File: config.mk
export PLATFORM = asap7
export DESIGN_NAME = connect_four_input_conditioner_flat
export DESIGN_NICKNAME = d
export VERILOG_FILES = /design/src/rtl/connect_four_input_conditioner_pkg.sv /design/src/rtl/connect_four_input_conditioner_if.sv /design/src/rtl/connect_four_input_conditioner_button_debouncer.sv /design/src/rtl/connect_four_input_conditioner.sv /design/src/flat_wrapper.sv
export SDC_FILE = /design/constraint.sdc
export NUM_CORES = 1
export LEC_CHECK = 0
export ABC_AREA = 1
export BUFFER_PORTS_ARGS = -buffer_cell BUFx2_ASAP7_75t_R
export CORE_UTILIZATION = 52
export CORNER = TC
export CTS_BUF_LIST = BUFx2_ASAP7_75t_R
export DETAILED_ROUTE_END_ITERATION = 8
export GPL_TIMING_DRIVEN = 0
export PLACE_DENSITY = 0.81
export SKIP_CTS_REPAIR_TIMING = 1
export SYNTH_ARGS = -nofsm -noshare
export SYNTH_HDL_FRONTEND = slang
export SYNTH_SLANG_ARGS = --single-unit
File: constraint.sdc
# times in ps, capacitances in fF
create_clock -name clk_25MHz -period 410 [get_ports clk_25MHz]
set_input_delay 61.5 -clock clk_25MHz [delete_from_list [all_inputs] [get_ports clk_25MHz]]
set_output_delay 61.5 -clock clk_25MHz [all_outputs]
set_load 0.5 [all_outputs]
File: src/rtl/connect_four_input_conditioner_pkg.sv
// connect_four_input_conditioner_pkg: shared cycle defaults, counter width and repeat FSM state type
// Defaults assume a 25 MHz clock: 10 ms debounce, 300 ms first repeat, 100 ms repeat interval.
package connect_four_input_conditioner_pkg;
    localparam int DEBOUNCE_CYCLES_DEF = 250000;
    localparam int HOLD_CYCLES_DEF     = 7500000;
    localparam int REPEAT_CYCLES_DEF   = 2500000;
    localparam int CNT_W_DEF           = 23;
    typedef enum logic [1:0] {IDLE, HOLD, REPEAT} rep_state_e;
endpackage

File: src/rtl/connect_four_input_conditioner_if.sv
// connect_four_input_conditioner_if: raw buttons, enable and conditioned pulses of the input conditioner
// Ports (signals):
//   btn_left_raw / btn_right_raw / btn_drop_raw : raw asynchronous buttons, active-high
//   enable                                       : gates all pulses and repeat timers
//   move_left / move_right / drop_piece          : registered single-cycle pulses
//   btn_state                                    : debounced levels {drop, right, left}
// master drives the buttons and enable; slave is the conditioner.
interface connect_four_input_conditioner_if;
    logic       btn_left_raw;
    logic       btn_right_raw;
    logic       btn_drop_raw;
    logic       enable;
    logic       move_left;
    logic       move_right;
    logic       drop_piece;
    logic [2:0] btn_state;
    modport master (
        output btn_left_raw, btn_right_raw, btn_drop_raw, enable,
        input  move_left, move_right, drop_piece, btn_state
    );
    modport slave (
        input  btn_left_raw, btn_right_raw, btn_drop_raw, enable,
        output move_left, move_right, drop_piece, btn_state
    );
endinterface

File: src/rtl/connect_four_input_conditioner_button_debouncer.sv
// connect_four_input_conditioner_button_debouncer: 2-FF synchroniser, debounce counter and press detect
// Ports:
//   clk_25MHz, rst : clock and asynchronous active-high reset
//   raw            : raw asynchronous button
//   level          : debounced level
//   rise           : high for the one cycle after level goes high (press event)
module connect_four_input_conditioner_button_debouncer
    import connect_four_input_conditioner_pkg::*;
#(
    parameter int DEBOUNCE_CYCLES = DEBOUNCE_CYCLES_DEF,
    parameter int CNT_W           = CNT_W_DEF
) (
    input  logic clk_25MHz,
    input  logic rst,
    input  logic raw,
    output logic level,
    output logic rise
);
    logic [1:0]       sync_q, sync_d;
    logic             level_q, level_d;
    logic             prev_q, prev_d;
    logic             flip;
    logic [CNT_W-1:0] cnt_q, cnt_d;

    always_ff @(posedge clk_25MHz or posedge rst) begin
        if (rst) begin
            sync_q  <= '0;
            level_q <= 1'b0;
            prev_q  <= 1'b0;
            cnt_q   <= '0;
        end else begin
            sync_q  <= sync_d;
            level_q <= level_d;
            prev_q  <= prev_d;
            cnt_q   <= cnt_d;
        end
    end

    // sync_q[1] is the synchronised sample; any sample matching the level restarts the count
    always_comb begin
        sync_d  = {sync_q[0], raw};
        flip    = (sync_q[1] != level_q) && (cnt_q == CNT_W'(DEBOUNCE_CYCLES - 1));
        cnt_d   = (sync_q[1] == level_q || flip) ? '0 : cnt_q + CNT_W'(1);
        level_d = level_q ^ flip;
        prev_d  = level_q;
    end

    assign level = level_q;
    assign rise  = level_q & ~prev_q;
endmodule

File: src/rtl/connect_four_input_conditioner.sv
// connect_four_input_conditioner: debounced Connect Four buttons to single-cycle move/drop pulses
// Ports:
//   clk_25MHz, rst : clock and asynchronous active-high reset
//   io (slave)     : raw buttons and enable in; move_left/move_right/drop_piece pulses and btn_state out
// Left and right auto-repeat while held; drop fires once per press. Drop wins over a move in
// the same cycle, simultaneous left+right cancel each other, and the losers are not deferred.
module connect_four_input_conditioner
    import connect_four_input_conditioner_pkg::*;
#(
    parameter int DEBOUNCE_CYCLES = DEBOUNCE_CYCLES_DEF,
    parameter int HOLD_CYCLES     = HOLD_CYCLES_DEF,
    parameter int REPEAT_CYCLES   = REPEAT_CYCLES_DEF,
    parameter int CNT_W           = CNT_W_DEF
) (
    input logic                          clk_25MHz,
    input logic                          rst,
    connect_four_input_conditioner_if.slave io
);
    logic [2:0] raw, level, rise;
    logic [1:0] rep_req;
    logic       move_left_q, move_left_d;
    logic       move_right_q, move_right_d;
    logic       drop_piece_q, drop_piece_d;

    assign raw = {io.btn_drop_raw, io.btn_right_raw, io.btn_left_raw};

    for (genvar b = 0; b < 3; b++) begin : g_btn
        connect_four_input_conditioner_button_debouncer #(
            .DEBOUNCE_CYCLES(DEBOUNCE_CYCLES),
            .CNT_W          (CNT_W)
        ) u_db (
            .clk_25MHz(clk_25MHz),
            .rst      (rst),
            .raw      (raw[b]),
            .level    (level[b]),
            .rise     (rise[b])
        );
    end

    // Repeat FSM per move channel (0 = left, 1 = right). A low debounced level only occurs in
    // HOLD/REPEAT after a fall, so testing the level is the release condition. Holding the FSM
    // in IDLE while disabled means a button held across enable rising needs a fresh press.
    for (genvar m = 0; m < 2; m++) begin : g_rep
        rep_state_e       state_q, state_d;
        logic [CNT_W-1:0] cnt_q, cnt_d;
        logic             req;

        always_ff @(posedge clk_25MHz or posedge rst) begin
            if (rst) begin
                state_q <= IDLE;
                cnt_q   <= '0;
            end else begin
                state_q <= state_d;
                cnt_q   <= cnt_d;
            end
        end

        always_comb begin
            state_d = IDLE;
            cnt_d   = '0;
            req     = 1'b0;
            if (io.enable && level[m]) begin
                case (state_q)
                    IDLE: begin
                        req     = rise[m];
                        state_d = rise[m] ? HOLD : IDLE;
                    end
                    HOLD: begin
                        req     = cnt_q == CNT_W'(HOLD_CYCLES - 1);
                        state_d = req ? REPEAT : HOLD;
                        cnt_d   = req ? '0 : cnt_q + CNT_W'(1);
                    end
                    REPEAT: begin
                        req     = cnt_q == CNT_W'(REPEAT_CYCLES - 1);
                        state_d = REPEAT;
                        cnt_d   = req ? '0 : cnt_q + CNT_W'(1);
                    end
                    default: state_d = IDLE;
                endcase
            end
        end

        assign rep_req[m] = req;
    end

    always_comb begin
        drop_piece_d = rise[2] & io.enable;
        move_left_d  = rep_req[0] & ~rep_req[1] & ~drop_piece_d;
        move_right_d = rep_req[1] & ~rep_req[0] & ~drop_piece_d;
    end

    always_ff @(posedge clk_25MHz or posedge rst) begin
        if (rst) begin
            move_left_q  <= 1'b0;
            move_right_q <= 1'b0;
            drop_piece_q <= 1'b0;
        end else begin
            move_left_q  <= move_left_d;
            move_right_q <= move_right_d;
            drop_piece_q <= drop_piece_d;
        end
    end

    assign io.move_left  = move_left_q;
    assign io.move_right = move_right_q;
    assign io.drop_piece = drop_piece_q;
    assign io.btn_state  = level;
endmodule

File: src/flat_wrapper.sv
// flat-port wrapper written by rule: the top's interface ports become plain ports
module connect_four_input_conditioner_flat import connect_four_input_conditioner_pkg::*;
#(
    parameter int DEBOUNCE_CYCLES = DEBOUNCE_CYCLES_DEF,
    parameter int HOLD_CYCLES     = HOLD_CYCLES_DEF,
    parameter int REPEAT_CYCLES   = REPEAT_CYCLES_DEF,
    parameter int CNT_W           = CNT_W_DEF
)
  (clk_25MHz, rst, io_btn_left_raw, io_btn_right_raw, io_btn_drop_raw, io_enable, io_move_left, io_move_right, io_drop_piece, io_btn_state);
  connect_four_input_conditioner_if io_i ();
  input logic clk_25MHz;
  input logic rst;
  input wire logic [$bits(io_i.btn_left_raw)-1:0] io_btn_left_raw;
  input wire logic [$bits(io_i.btn_right_raw)-1:0] io_btn_right_raw;
  input wire logic [$bits(io_i.btn_drop_raw)-1:0] io_btn_drop_raw;
  input wire logic [$bits(io_i.enable)-1:0] io_enable;
  output wire logic [$bits(io_i.move_left)-1:0] io_move_left;
  output wire logic [$bits(io_i.move_right)-1:0] io_move_right;
  output wire logic [$bits(io_i.drop_piece)-1:0] io_drop_piece;
  output wire logic [$bits(io_i.btn_state)-1:0] io_btn_state;
  assign io_i.btn_left_raw = io_btn_left_raw;
  assign io_i.btn_right_raw = io_btn_right_raw;
  assign io_i.btn_drop_raw = io_btn_drop_raw;
  assign io_i.enable = io_enable;
  assign io_move_left = io_i.move_left;
  assign io_move_right = io_i.move_right;
  assign io_drop_piece = io_i.drop_piece;
  assign io_btn_state = io_i.btn_state;
  connect_four_input_conditioner #(.DEBOUNCE_CYCLES(DEBOUNCE_CYCLES), .HOLD_CYCLES(HOLD_CYCLES), .REPEAT_CYCLES(REPEAT_CYCLES), .CNT_W(CNT_W)) u_core (.clk_25MHz(clk_25MHz), .rst(rst), .io(io_i));
endmodule
Yosys cells after proc, flatten, opt, wreduce, memory -nomap -nowiden
Cells that the tools add are included.

Add/sub/neg operators: 5. Eq/ne operators: 17. Mux-type cells: 23. Bitwise operators: 17. Reductions and logical operators: 10.

Operators by type and width (count): 23-bit two-way mux (9); 23-bit by 1-bit adder with 23-bit output (second input constant) (5); 23-bit case mux with 2 select lines (2); 23-bit by 18-bit equality test with 1-bit output (second input constant) (3); 23-bit by 22-bit equality test with 1-bit output (second input constant) (2); 23-bit equality test (second input constant) (2); 2-bit case mux with 3 select lines (2); 1-bit AND (8); 2-bit two-way mux (4); 1-bit NOT (6); 1-bit case mux with 3 select lines (2); 1-bit logical AND (5); 2-bit by 1-bit equality test with 1-bit output (second input constant) (2); 2-bit equality test (second input constant) (2); 2-bit zero test (2); 1-bit two-way mux (4); 1-bit equality test (3); 1-bit logical OR (3); 1-bit inequality test (3); 1-bit bitwise XOR (3).

Bits in registers: 134. Output and inout bits: 6. Word-level logic and storage cells: 91.

Depth between registers and ports, before layout
Gate-level depths: netlist of the first run.

Depth after elaboration: 7. Depth in mapped cells: 10. Depth with buffers taken out: 10.

Hierarchy
Synthesis of the first run repeated with hierarchy kept, for this count alone.

Cells, all modules: 965. Area, all modules: 131.526 um2.

By module, submodules not included: connect_four_input_conditioner_button_debouncer (times used 3, cells an instance 198, area an instance 26.725 um2); connect_four_input_conditioner (times used 1, cells an instance 371, area an instance 51.351 um2).

Worst setup path after synthesis of the first run
No wires, ideal clock.

Path kind: reg-to-reg. Start point: register u_core.g_rep[0].cnt_q[15]. End point: register u_core.g_rep[0].cnt_q[22]. Setup time: 28.6 ps. Data arrival time: 272.4 ps. Data required time: 381.4 ps. Path slack: 109.0 ps. Stages on the path, launching flop included: 10. Path buffers: 0. Period minus slack after synthesis: 301.0 ps. Path through: DFFASRHQNx1 > INVx1 > NOR2x1 > NAND2x1 > NOR2x1 > NAND3x1 > NAND2x1 > AOI21x1 > INVx2 > AOI21x1.

Cells in the longest elaborated chain, start to end: 4.

RTL lines: from (decl) (RTL line connect_four_input_conditioner.sv:45) `logic [CNT_W-1:0] cnt_q, cnt_d;`; from (signal assigned) (RTL line connect_four_input_conditioner.sv:54) `cnt_q <= cnt_d;`; 23-bit by 1-bit adder with 23-bit output (tied with other cells) (RTL line connect_four_input_conditioner.sv:71, connect_four_input_conditioner.sv:76); 23-bit two-way mux, on equally long branches (RTL line connect_four_input_conditioner.sv:76, connect_four_input_conditioner.sv:71); 23-bit case mux with 2 select lines * (RTL line connect_four_input_conditioner.sv:63) `case (state_q)`; 23-bit two-way mux * (RTL line connect_four_input_conditioner.sv:62) `if (io.enable && level[m]) begin`; via u_core.g_rep[0].cnt_d[22] (RTL line connect_four_input_conditioner.sv:45).

Mark *: on every way through the listed nets, which the timed path passes. The rest lies on a longest branch.

Worst setup path in the final report of the first run
Start point: register u_core.g_rep[0].cnt_q[15]. End point: register u_core.g_rep[0].cnt_q[5].

Cells in the longest elaborated chain, start to end: 4.

RTL lines (RTL line): 23-bit by 22-bit equality test with 1-bit output or 23-bit equality test (tied branches) (connect_four_input_conditioner.sv:74, connect_four_input_conditioner.sv:69); 23-bit two-way mux, on equally long branches (connect_four_input_conditioner.sv:76, connect_four_input_conditioner.sv:71); 23-bit case mux with 2 select lines * (connect_four_input_conditioner.sv:63); 23-bit two-way mux * (connect_four_input_conditioner.sv:62); via u_core.g_rep[0].cnt_d[5] (connect_four_input_conditioner.sv:45).

Marked as above.

==> out/results.txt, run 1 <==
Avg Inst Size Synth = 0.139 um^2
M2 wire length = 684 um
Worst path top cell family by delay = simple AND/OR/NAND/NOR gates
Total core area = 216 um^2
Crit path buffers/inverters = 2
Skew-Pair Late Insertion Delay = 83 ps
Sequential share of the synthesized area = 44.3%
Die X = 16.9 um
H-Tree Level Count = 4
Fraction of M4 tracks used by global routing = 1.86%
Final ANT Viol Nets = 0
Fin crit period = 351 ps
Top cells by area, synth = DFFASRHQNx1 (44%), NOR2x1 (9.1%), NAND2x1 (8.6%)
Largest net degree at the start of global routing = 50
Seq pwr share = 47.8%
Share of layout cells above drive strength 1 = 18.0%
Hold depth = 3
Num CTS Buffers = 17
Worst-path cell chain = INVx1 -> NOR2x1 -> NAND2x1 -> NOR2x1 -> NAND3x1 -> NAND2x1 -> AOI21x1 -> BUFx6f -> AND3x4
DR WL M4 = 96 um
DRT Pass-1 Iters = 4
Initial Util = 53.2%
Power share of the clock group = 44.7%
Synthesized area = 115 um^2
PortBufs = 11
Pwr Total = 0.456 mW
Final setup vio count = 0
Critical path's slowest cell = DFFASRHQNx1
Die Ht = 16.9 um
Net Sw Power = 0.176 mW
Distinct cells, synth = 28
M2 usage = 17.4%
Cells after Synth = 826
Die area = 284 um^2
Fmax = 2850 MHz
M3 GRT Util = 14.8%
Leading area contributor after synthesis = DFFASRHQNx1
Synthesis Warnings = 1
Grt total ovfl = 0
Slew Limit Fails = 0
Per-cell routed wire length = 1.45 um
Root Driver = BUFx2
Post-route setup TNS = 0 ps
Total DRC errors in the routed layout = 0
Vias/cell = 6.17
Placed Cells incl. Taps = 1080
CTS Sinks = 134
Starting DRT DRC Count = 141
Top Usage Layer GRT = M2
Crit path kind = flip-flop to flip-flop
Final core occ = 59.5%
Max-cap violation count = 0
Final GP Congestion = 0.557
Core Rows = 54
Area Overhead vs Synth = 12.0%
Pleak = 86.8 nW
Critical Path End Type = flip-flop
Top cell type's share of synthesized area = 44.3%
Status = finished, final reports clean
Slew margin rel. = 64.5%
RSZ-0062 raised after global routing = false
CP max FO = 10
First-pass GRT wire length = 2760 um
Vias in the first global route = 6320
Cells on worst reg2reg path = 9
VDD IR-drop max = 1.91 mV
CTS max path bufs = 2
Non-Filler Instances = 1121
Clock transition at path regs = 39 ps
Clock Skews = 7.42 ps
Int Pwr = 0.280 mW
#FFs+latches synth = 134
DPL Wire Length = 1180 um
Critical path depth = 9
PwrDens = 3550 nW/um^2
Crit-path max cell delay = 86 ps
Vias = 6922
Sw frac = 38.5%
Overall routing resource usage = 7.26%
I/O pin total = 12
Antenna cells = 0
Number of nets in the layout = 1007
Routed wl M3 = 830 um
Worst EP arrival = 416 ps
Required @ worst endpoint = 474 ps
TritonCTS clock tree = built
Filler Cell Count = 1133
CP startpoint kind = flip-flop
Final Routed Wirelength = 1630 um
Crit share post-route = 85.7%
Class of the worst hold path = input port to flip-flop
Worst-Margin Slew = 113 ps
Logic gate share of total power = 7.4%
Fin Hold WS = 9.48 ps
Final hold violation count = 0
## cell type report
cell class                 count  area [um^2]  share of cell area (%)
tie                          134         5.86                    4.56
inverter                     144         6.43                    5.01
buffer                        11         1.20                   0.931
clock inverter                14         1.06                   0.829
timing repair buffer          23         2.41                    1.87
clock buffer                  17         1.24                   0.965
sequential                   134         50.8                    39.5
multi-input combinational    536         56.3                    43.8
tap                          108         3.15                    2.45
## cells by family after synthesis
family / share of synthesized area, %
simple gates: 38.7
buf+inv: 6.61
flops: 44.3
compound gates: 6.29
xor+xnor: 4.05
other cells: 0.0381
## stage by stage
stage	worst slack, ps	area (um^2)
final	58.6	128
after detailed placement	67.0	125
after CTS	58.5	128
after global routing	45.6	128
after global placement	70.9	125
after floorplan	109	121
## worst paths after layout
path	from	endpoint	slack (ps)
min in group asynchronous	rst	u_core.io.move_right	12
max reg2reg	u_core.g_rep[0].cnt_q[15]	u_core.g_rep[0].cnt_q[5]	59
min	io_enable	u_core.io.drop_piece	9
max	u_core.g_rep[0].cnt_q[15]	u_core.g_rep[0].cnt_q[5]	59
max in group asynchronous	rst	u_core.g_btn[1].u_db.cnt_q[16]	292
min reg2reg	u_core.g_btn[0].u_db.sync_q[0]	u_core.g_btn[0].u_db.sync_q[1]	42
## power by group through the flow
stage	sequential [mW]	clock, mW	combinational (mW)
after floorplan	0.226	0	0.0256
after global placement	0.227	0	0.0290
after detailed placement	0.226	0	0.0320
after CTS	0.218	0.206	0.0321
after global routing	0.218	0.219	0.0365
final	0.218	0.204	0.0340
## sequential cells by signal, summed over array words and instances (netlist names)
name and count:
u_core.io.move_right 1, u_core.g_rep.state_q 4, u_core.g_btn.u_db.sync_q 6, u_core.g_btn.u_db.level 3, u_core.io.move_left 1, u_core.io.drop_piece 1, u_core.g_rep.cnt_q 46, u_core.g_btn.u_db.cnt_q 69
u_core.g_btn.u_db.prev_q 3
## synthesized netlist by cell type (all sizes together)
library cell  count
OR2               2
AND2             49
OR4               2
NAND2           117
NOR2            126
AND4             15
XNOR2             7
DFFASRHQN       134
XOR2             22
OR3              10
BUF              11
AO21             14
NOR3             26
OA21              5
AND3             75
INV             144
AOI21            21
OA211             1
NAND3            19
TIEHI             1
OAI21            25
## worst reg2reg max path, delay by kind of cell (launching register included)
kind / cells / stage delay, ps
DFF: 1 / 86
AOI/OAI and AO/OA: 1 / 57
buffers and inverters: 2 / 70
and+or+nand+nor: 6 / 120
## cell usage in the layout, fill, tap and decap left out, drive strengths merged
cell type / instances
INV: 158
DFFASRHQN: 134
TIEHI: 134
NOR2: 126
NAND2: 117
AND3: 75
BUF: 51
AND2: 49
NOR3: 26
OAI21: 25
XOR2: 22
AOI21: 21
NAND3: 19
AND4: 15
AO21: 14
OR3: 10
XNOR2: 7
OA21: 5
OR2: 2
OR4: 2
OA211: 1
## metal layers
metal  vias to the layer above  share of wire (%)
M1                        2779                  -
M2                        3904                 42
M3                         222                 51
M4                          17                5.9
M5                           0                1.0
M6                           0                  0
M7                           -                  0
(Power assumes the default switching activity.)
==> inputs of run 2 (changes only) <==
- CORE_UTILIZATION: 52 -> 30
- PLACE_DENSITY: 0.81 -> 0.56
- SKIP_CTS_REPAIR_TIMING: 1 -> not set
- SYNTH_HIERARCHICAL: not set -> 1
- SYNTH_MINIMUM_KEEP_SIZE: not set -> 0
==> run 2 against run 1 <==
Routed wire length grew 31%. Hold slack gained 6.4 ps. Clock-buffer cell count grew 3. Clock skew grew 1.6 ps. Global-route usage shrank 2.2 points. Fmax grew 15%. Register-to-register slack gained 46 ps. Synthesized cell count grew 17%. Critical path type unchanged.
==> out/results.txt, run 2 <==
Status = finished, final reports clean
Clock Skews = 8.97 ps (+1.55 ps)
Cells after Synth = 965 (+17%)
Initial Util = 30.3% (-23 points)
I/O pin total = 12 (unchanged)
#FFs+latches synth = 134 (unchanged)
Vias/cell = 6.08 (-1.6%)
Grt total ovfl = 0 (unchanged)
Final core occ = 33.7% (-26 points)
Synth top cells by count = NOR2x1 (190), DFFASRHQNx1 (134), NAND2x1 (134), INVx1 (125), AND2x2 (58)
# hold bufs at CTS = 11
Number of flip-flops in the largest register = 69 (unchanged)
Vias = 7937 (+15%)
Post-synth ARST share = 100% (unchanged)
DR WL M4 = 66 um (-31%)
Fin crit period = 306 ps (-45.7 ps)
Crit share post-route = 74.5% (-11 points)
Vias in the first global route = 7456 (+18%)
DRT Pass-1 Iters = 3 (-1)
Power share of the clock group = 46.0% (+1.3 points)
Filler Cell Count = 2112 (+86%)
Max-cap violation count = 0 (unchanged)
# Post-CTS Setup Buffers = 0
CP max FO = 10 (unchanged)
Area taken by multi-input logic gates = 71.8 um^2 (+27%)
Area Overhead vs Synth = 11.2%
Reg2Reg Setup Slack = 104 ps (+46 ps)
Fin Hold WS = 15.9 ps (+6.40 ps)
Die Ht = 22.9 um (+36%)
Per-cell routed wire length = 1.63 um (+12%)
Slew margin rel. = 25.2% (-39 points)
Leading area contributor after synthesis = DFFASRHQNx1
Sw frac = 39.2% (+0.70 points)
Worst EP arrival = 372 ps (-43 ps)
Total DRC errors in the routed layout = 0 (unchanged)
Synthesized area = 132 um^2 (+15%)
Starting DRT DRC Count = 118 (-16%)
Routed wl M3 = 1090 um (+31%)
CTS max path bufs = 2 (unchanged)
Sequential share of the synthesized area = 38.6% (-5.7 points)
M2 wire length = 939 um (+37%)
Fmax = 3270 MHz (+15%)
Die X = 22.9 um (+36%)
Skew-Pair Late Insertion Delay = 88 ps (+5 ps)
CTS Sinks = 134 (unchanged)
Worst-Margin Slew = 239 ps (+126 ps)
Final GP Congestion = 0.548 (-1.6%)
Share of layout cells above drive strength 1 = 20.7% (+2.8 points)
Num CTS Buffers = 17 (unchanged)
Die area = 526 um^2 (+85%)
Most frequent cells in the layout = NOR2x1 (190), NAND2x1 (134), DFFASRHQNx1 (134), TIEHIx1 (134), INVx1 (124)
Net Sw Power = 0.186 mW (+5.7%)
Resized cells post-CTS = 0
Seq pwr share = 46.1% (-1.7 points)
Finished Cell Area = 146 um^2 (+14%)
PwrDens = 3240 nW/um^2 (-8.8%)
Commonest non-fill, non-tap cell in the layout = NOR2x1
Top cells by area, synth = DFFASRHQNx1 (39%), NOR2x1 (13%), NAND2x1 (8.9%)
CP startpoint kind = flip-flop
Critical Path End Type = flip-flop
Antenna cells = 0 (unchanged)
Most numerous cell in the Yosys netlist = NOR2x1
PortBufs = 11 (unchanged)
Crit path kind = flip-flop to flip-flop
FF+latch area = 50.8 um^2 (unchanged)
Post-route setup TNS = 0 ps (unchanged)
Top reg by flops = u_core/g_btn.u_db/cnt_q
RSZ-0062 raised after global routing = false
Core Rows = 77 (+43%)
Final ANT Viol Nets = 0 (unchanged)
H-Tree Level Count = 4 (unchanged)
Int Pwr = 0.287 mW (+2.6%)
Clock transition at path regs = 43 ps (+4 ps)
Placed inst area = 143 um^2 (+14%)
Top cell type's share of synthesized area = 38.6% (-5.7 points)
Number of nets in the layout = 1145 (+14%)
Slew Limit Fails = 0 (unchanged)
Root Driver = BUFx2
Largest net degree at the start of global routing = 29 (-42%)
Final hold violation count = 0 (unchanged)
Distinct cells, synth = 28 (unchanged)
Required @ worst endpoint = 477 ps (+2 ps)
Pleak = 100 nW (+15%)
First-pass GRT wire length = 3490 um (+26%)
Logic gate share of total power = 7.9% (+0.5 points)
Class of the worst hold path = input port to asynchronous set/reset pin
Avg Inst Size Synth = 0.136 um^2 (-1.9%)
Synthesis Warnings = 36 (+35)
Overall routing resource usage = 5.08% (-2.2 points)
Pwr Total = 0.473 mW (+3.8%)
Main synth FF type = DFFASRHQNx1
Biggest regs = u_core/g_btn.u_db/cnt_q x69, u_core/g_rep.cnt_q x46, u_core/g_btn.u_db/sync_q x6
Final Routed Wirelength = 2130 um (+31%)
Total core area = 434 um^2 (+100%)
Final setup vio count = 0 (unchanged)
VDD IR-drop max = 1.37 mV (-28%)
TritonCTS clock tree = built
DPL Wire Length = 1580 um (+34%)
==> run 2: cell types whose count changed after synthesis, sizes merged, moves of 10 or more <==
cell	delta
NAND2	+33
AND2	+10
NOR2	+78
NOR3	+18
AOI21	+22
BUF	+15
XOR2	+19
AND3	-44
INV	-16
==> run 2: cell type report <==
type / count / share of cell area, %
plain buffers: 26 / 2.14
clock buffers: 20 / 0.997
clock inverters: 12 / 0.668
inverters: 128 / 3.87
multi-input cells: 673 / 49.1
flip-flops and latches: 134 / 34.7
well taps: 154 / 3.07
tie cells: 134 / 4.01
repair buffers: 25 / 1.42
==> run 2: kinds of logic (layout without fill, tap and decap cells) <==
kind of cell | count (synthesis) | in the layout | share of synthesized area, %
AOI/OAI and AO/OA | 101 | 101 | 8.56
xor gates and xnor gates | 47 | 47 | 5.73
buffers and inverters | 154 | 211 | 6.67
DFF | 134 | 134 | 38.6
other | 4 | 134 | 0.133
and+or+nand+nor | 525 | 525 | 40.3
==> run 2: worst max-delay path, cell delays in order, from the launching register on <==
cell,delay (ps)
DFFASRHQNx1,77
INVx1,27
NOR2x1,18
NAND3x1,19
NOR2x1,15
NAND2x1,20
AND2x2,26
OAI21x1,24
BUFx6f,35
AOI21x1,16
==> run 2: worst paths after layout <==
path,to,from,depth (start not counted)
hold / removal,u_core/io.move_left,rst,3
hold reg to reg,u_core/g_btn[0].u_db/sync_q[1],u_core/g_btn[0].u_db/sync_q[0],1
setup reg to reg,u_core/g_rep[0].cnt_q[19],u_core/g_rep[0].cnt_q[11],9
max in group asynchronous,u_core/g_rep[1].cnt_q[12],rst,4
setup / recovery,u_core/g_rep[0].cnt_q[19],u_core/g_rep[0].cnt_q[11],9
min in group clk_25MHz,u_core/g_btn[2].u_db/sync_q[0],io_btn_drop_raw,4
==> run 2: per-stage QoR <==
stage          setup WS [ps]  instances
2_1_floorplan            139       1095
3_3_place_gp             113       1260
3_5_place_dp             113       1261
4_1_cts                  106       1304
5_1_grt                 91.6       1306
6_report                 104       1306
==> run 2: power groups by stage <==
| stage | sequential, mW | combinational (mW) | clock (mW) |
|---|---|---|---|
| after global placement | 0.227 | 0.0346 | 0 |
| after floorplan | 0.226 | 0.0299 | 0 |
| final | 0.218 | 0.0374 | 0.218 |
| after detailed placement | 0.227 | 0.0357 | 0 |
| after global routing | 0.218 | 0.0404 | 0.238 |
| after CTS | 0.218 | 0.0375 | 0.226 |
==> run 2: per-layer routing <==
metal,global-route usage (%),vias to the layer above,part of all wire (%)
M1,-,3188,-
M5,1.27,0,1.6
M4,1.28,26,3.1
M2,11.7,4576,44
M3,10.5,147,51
M6,0,0,0
M7,0,-,0
==> inputs of run 3 (changes only) <==
- PLACE_DENSITY: 0.56 -> 0.54
- clock period: 410 -> 310 ps (I/O delays scaled with it)
==> run 3 against run 2 <==
Die area is the same. Fmax is 2.0% higher. Clock power grew 28%. Sequential power increased by 33%. Hold slack worse by 5.6 ps. Worst setup slack lost 94 ps. Clock-buffer cell count is 2 lower. Via count fell by 0.25%. Largest power group unchanged.
==> out/results.txt, run 3 (synthesized netlist as in run 2, its figures left out) <==
Critical Path Source = u_core/g_rep[1].cnt_q[5]
Crit share post-route = 96.7% (+22 points)
Seq pwr share = 46.6% (+0.5 points)
Cells on worst reg2reg path = 8 (-1)
Most frequent cells in the layout = NOR2x1 (190), NAND2x1 (134), DFFASRHQNx1 (134), TIEHIx1 (134), INVx1 (124)
Finished Cell Area = 147 um^2 (+0.77%)
Reg2reg start = u_core/g_rep[1].cnt_q[5]
Crit path kind = flip-flop to flip-flop
Starting DRT DRC Count = 90 (-24%)
Worst-Margin Slew = 247 ps (+7.22 ps)
CTS max path bufs = 2 (unchanged)
Logic gate share of total power = 8.2% (+0.3 points)
Biggest regs = u_core/g_btn.u_db/cnt_q x69, u_core/g_rep.cnt_q x46, u_core/g_btn.u_db/sync_q x6
Required @ worst endpoint = 376 ps (-100 ps)
Die area = 526 um^2 (unchanged)
Final GP Congestion = 0.540 (-1.4%)
Worst-path cell chain = INVx2 -> NOR3x1 -> NAND2x1 -> NOR2x1 -> AOI21x1 -> OAI21x1 -> BUFx6f -> NOR3x1
Pwr Total = 0.619 mW (+31%)
RSZ-0062 raised after global routing = false
Total DRC errors in the routed layout = 0 (unchanged)
Largest net degree at the start of global routing = 28 (-3.4%)
Class of the worst hold path = input port to asynchronous set/reset pin
VDD IR-drop max = 1.86 mV (+36%)
Final ANT Viol Nets = 0 (unchanged)
Final setup vio count = 0 (unchanged)
Clock transition at path regs = 41 ps (-2 ps)
Antenna cells = 0 (unchanged)
FF+latch area = 50.8 um^2 (unchanged)
Vias/cell = 6.00 (-1.2%)
Reg2Reg Setup Slack = 10 ps (-94 ps)
Int Pwr = 0.376 mW (+31%)
Area taken by multi-input logic gates = 71.8 um^2 (unchanged)
Critical Path End Type = flip-flop
Final core occ = 33.9% (+0.26 points)
Root Driver = BUFx2
Placed Cells incl. Taps = 1262 (+0.079%)
CP max FO = 10 (unchanged)
CP startpoint kind = flip-flop
Total core area = 434 um^2 (unchanged)
Vias = 7917 (-0.25%)
Vias in the first global route = 7320 (-1.8%)
Power share of the clock group = 45.2% (-0.8 points)
Area Overhead vs Synth = 12.0%
First-pass GRT wire length = 3550 um (+1.5%)
Crit-path max cell delay = 85 ps (+7 ps)
Slew Limit Fails = 0 (unchanged)
Share of layout cells above drive strength 1 = 21.6% (+0.88 points)
Per-cell routed wire length = 1.62 um (-0.61%)
Pleak = 102 nW (+2.2%)
Status = finished, final reports clean
Post-place setup slack = 13.2 ps (-99.7 ps)
Final hold violation count = 0 (unchanged)
Filler Cell Count = 2114 (+0.095%)
Sw frac = 39.3% (+0.12 points)
Skew-Pair Late Insertion Delay = 89 ps (about the same)
Post-route setup TNS = 0 ps (unchanged)
H-Tree Level Count = 4 (unchanged)
Die X = 22.9 um (unchanged)
Max-cap violation count = 0 (unchanged)
Grt total ovfl = 0 (unchanged)
Fmax = 3340 MHz (+2.0%)
Non-Filler Instances = 1319 (+1.0%)
Initial Util = 30.3% (unchanged)
CP most frequent cell = NOR3x1
Num CTS Buffers = 17 (unchanged)
Placed inst area = 143 um^2 (+0.12%)
DRT Pass-1 Iters = 3 (unchanged)
Number of flip-flops in the largest register = 69 (unchanged)
Routed wl M3 = 1070 um (-1.5%)
I/O pin total = 12 (unchanged)
DR WL M4 = 63 um (-4.5%)
PortBufs = 11 (unchanged)
Clock Skews = 8.32 ps (-0.650 ps)
CTS Sinks = 134 (unchanged)
PwrDens = 4200 nW/um^2 (+30%)
Die Ht = 22.9 um (unchanged)
Final Routed Wirelength = 2140 um (+0.38%)
Core Rows = 77 (unchanged)
Commonest non-fill, non-tap cell in the layout = NOR2x1
Fin Hold WS = 10.3 ps (-5.55 ps)
Critical Path End = u_core/g_rep[1].cnt_q[1]
Fin crit period = 300 ps (-6.03 ps)
Slew margin rel. = 23.0% (-2.3 points)
Number of nets in the layout = 1158 (+1.1%)
Worst Slack Setup Final = 10.4 ps (-94.0 ps)
Critical path's slowest cell = DFFASRHQNx1
TritonCTS clock tree = built
Overall routing resource usage = 5.17% (+0.087 points)
Net Sw Power = 0.244 mW (+31%)
Highest routed layer = M5
Worst reg2reg path endpoint = u_core/g_rep[1].cnt_q[1]
Top reg by flops = u_core/g_btn.u_db/cnt_q
DPL Wire Length = 1590 um (+0.73%)
Worst EP arrival = 366 ps (-6 ps)
M2 wire length = 959 um (+2.1%)
Resized cells post-CTS = 0 (unchanged)
## run 3: power groups by stage
stage / Combinational [mW] / Clock [mW] / Sequential, mW
floorplan: 0.0395 / 0 / 0.299
global placement: 0.0457 / 0 / 0.300
detailed placement: 0.0479 / 0 / 0.300
CTS: 0.0513 / 0.291 / 0.288
global route: 0.0548 / 0.308 / 0.289
finish: 0.0508 / 0.280 / 0.289
## run 3: repair_timing
item	CTS	global route
endpoints found under the hold margin	26	0
setup buffers	0	9
hold buffers	16	0
setup endpoints to repair	0	30
## run 3: metal layers
metal / track usage [%] / vias up
M1: - / 3213
M2: 12.4 / 4537
M3: 10.2 / 137
M4: 1.11 / 30
M5: 1.52 / 0
M6: 0 / 0
M7: 0 / -
## run 3: critical path: cells and delay by family, from the launching register on
| family | cells | cell delay (ps) |
|---|---|---|
| buf+inv | 2 | 68 |
| compound gates | 2 | 47 |
| flops | 1 | 85 |
| simple gates | 4 | 73 |
## run 3: area by class of cell
| cell class | instances | share of cell area [%] |
|---|---|---|
| inverter | 128 | 3.84 |
| sequential | 134 | 34.5 |
| clock buffer | 18 | 0.891 |
| multi-input combinational | 673 | 48.7 |
| buffer | 26 | 2.13 |
| tap | 154 | 3.05 |
| tie | 134 | 3.98 |
| timing repair buffer | 38 | 2.21 |
| clock inverter | 14 | 0.722 |
## run 3: worst min-delay path by stage
| stage | start | slack [ps] | end | depth (start not counted) |
|---|---|---|---|---|
| 2_1_floorplan | io_btn_left_raw | 36 | u_core/g_btn[0].u_db/sync_q[0] | 0 |
| 3_3_place_gp | u_core/g_btn[0].u_db/sync_q[0] | 48 | u_core/g_btn[0].u_db/sync_q[1] | 1 |
| 3_5_place_dp | u_core/g_btn[1].u_db/sync_q[0] | 47 | u_core/g_btn[1].u_db/sync_q[1] | 1 |
| 4_1_cts | io_enable | 4 | u_core/io.drop_piece | 4 |
| 5_1_grt | io_enable | 0.5 | u_core/io.drop_piece | 4 |
| 6_report | rst | 10 | u_core/io.drop_piece | 4 |
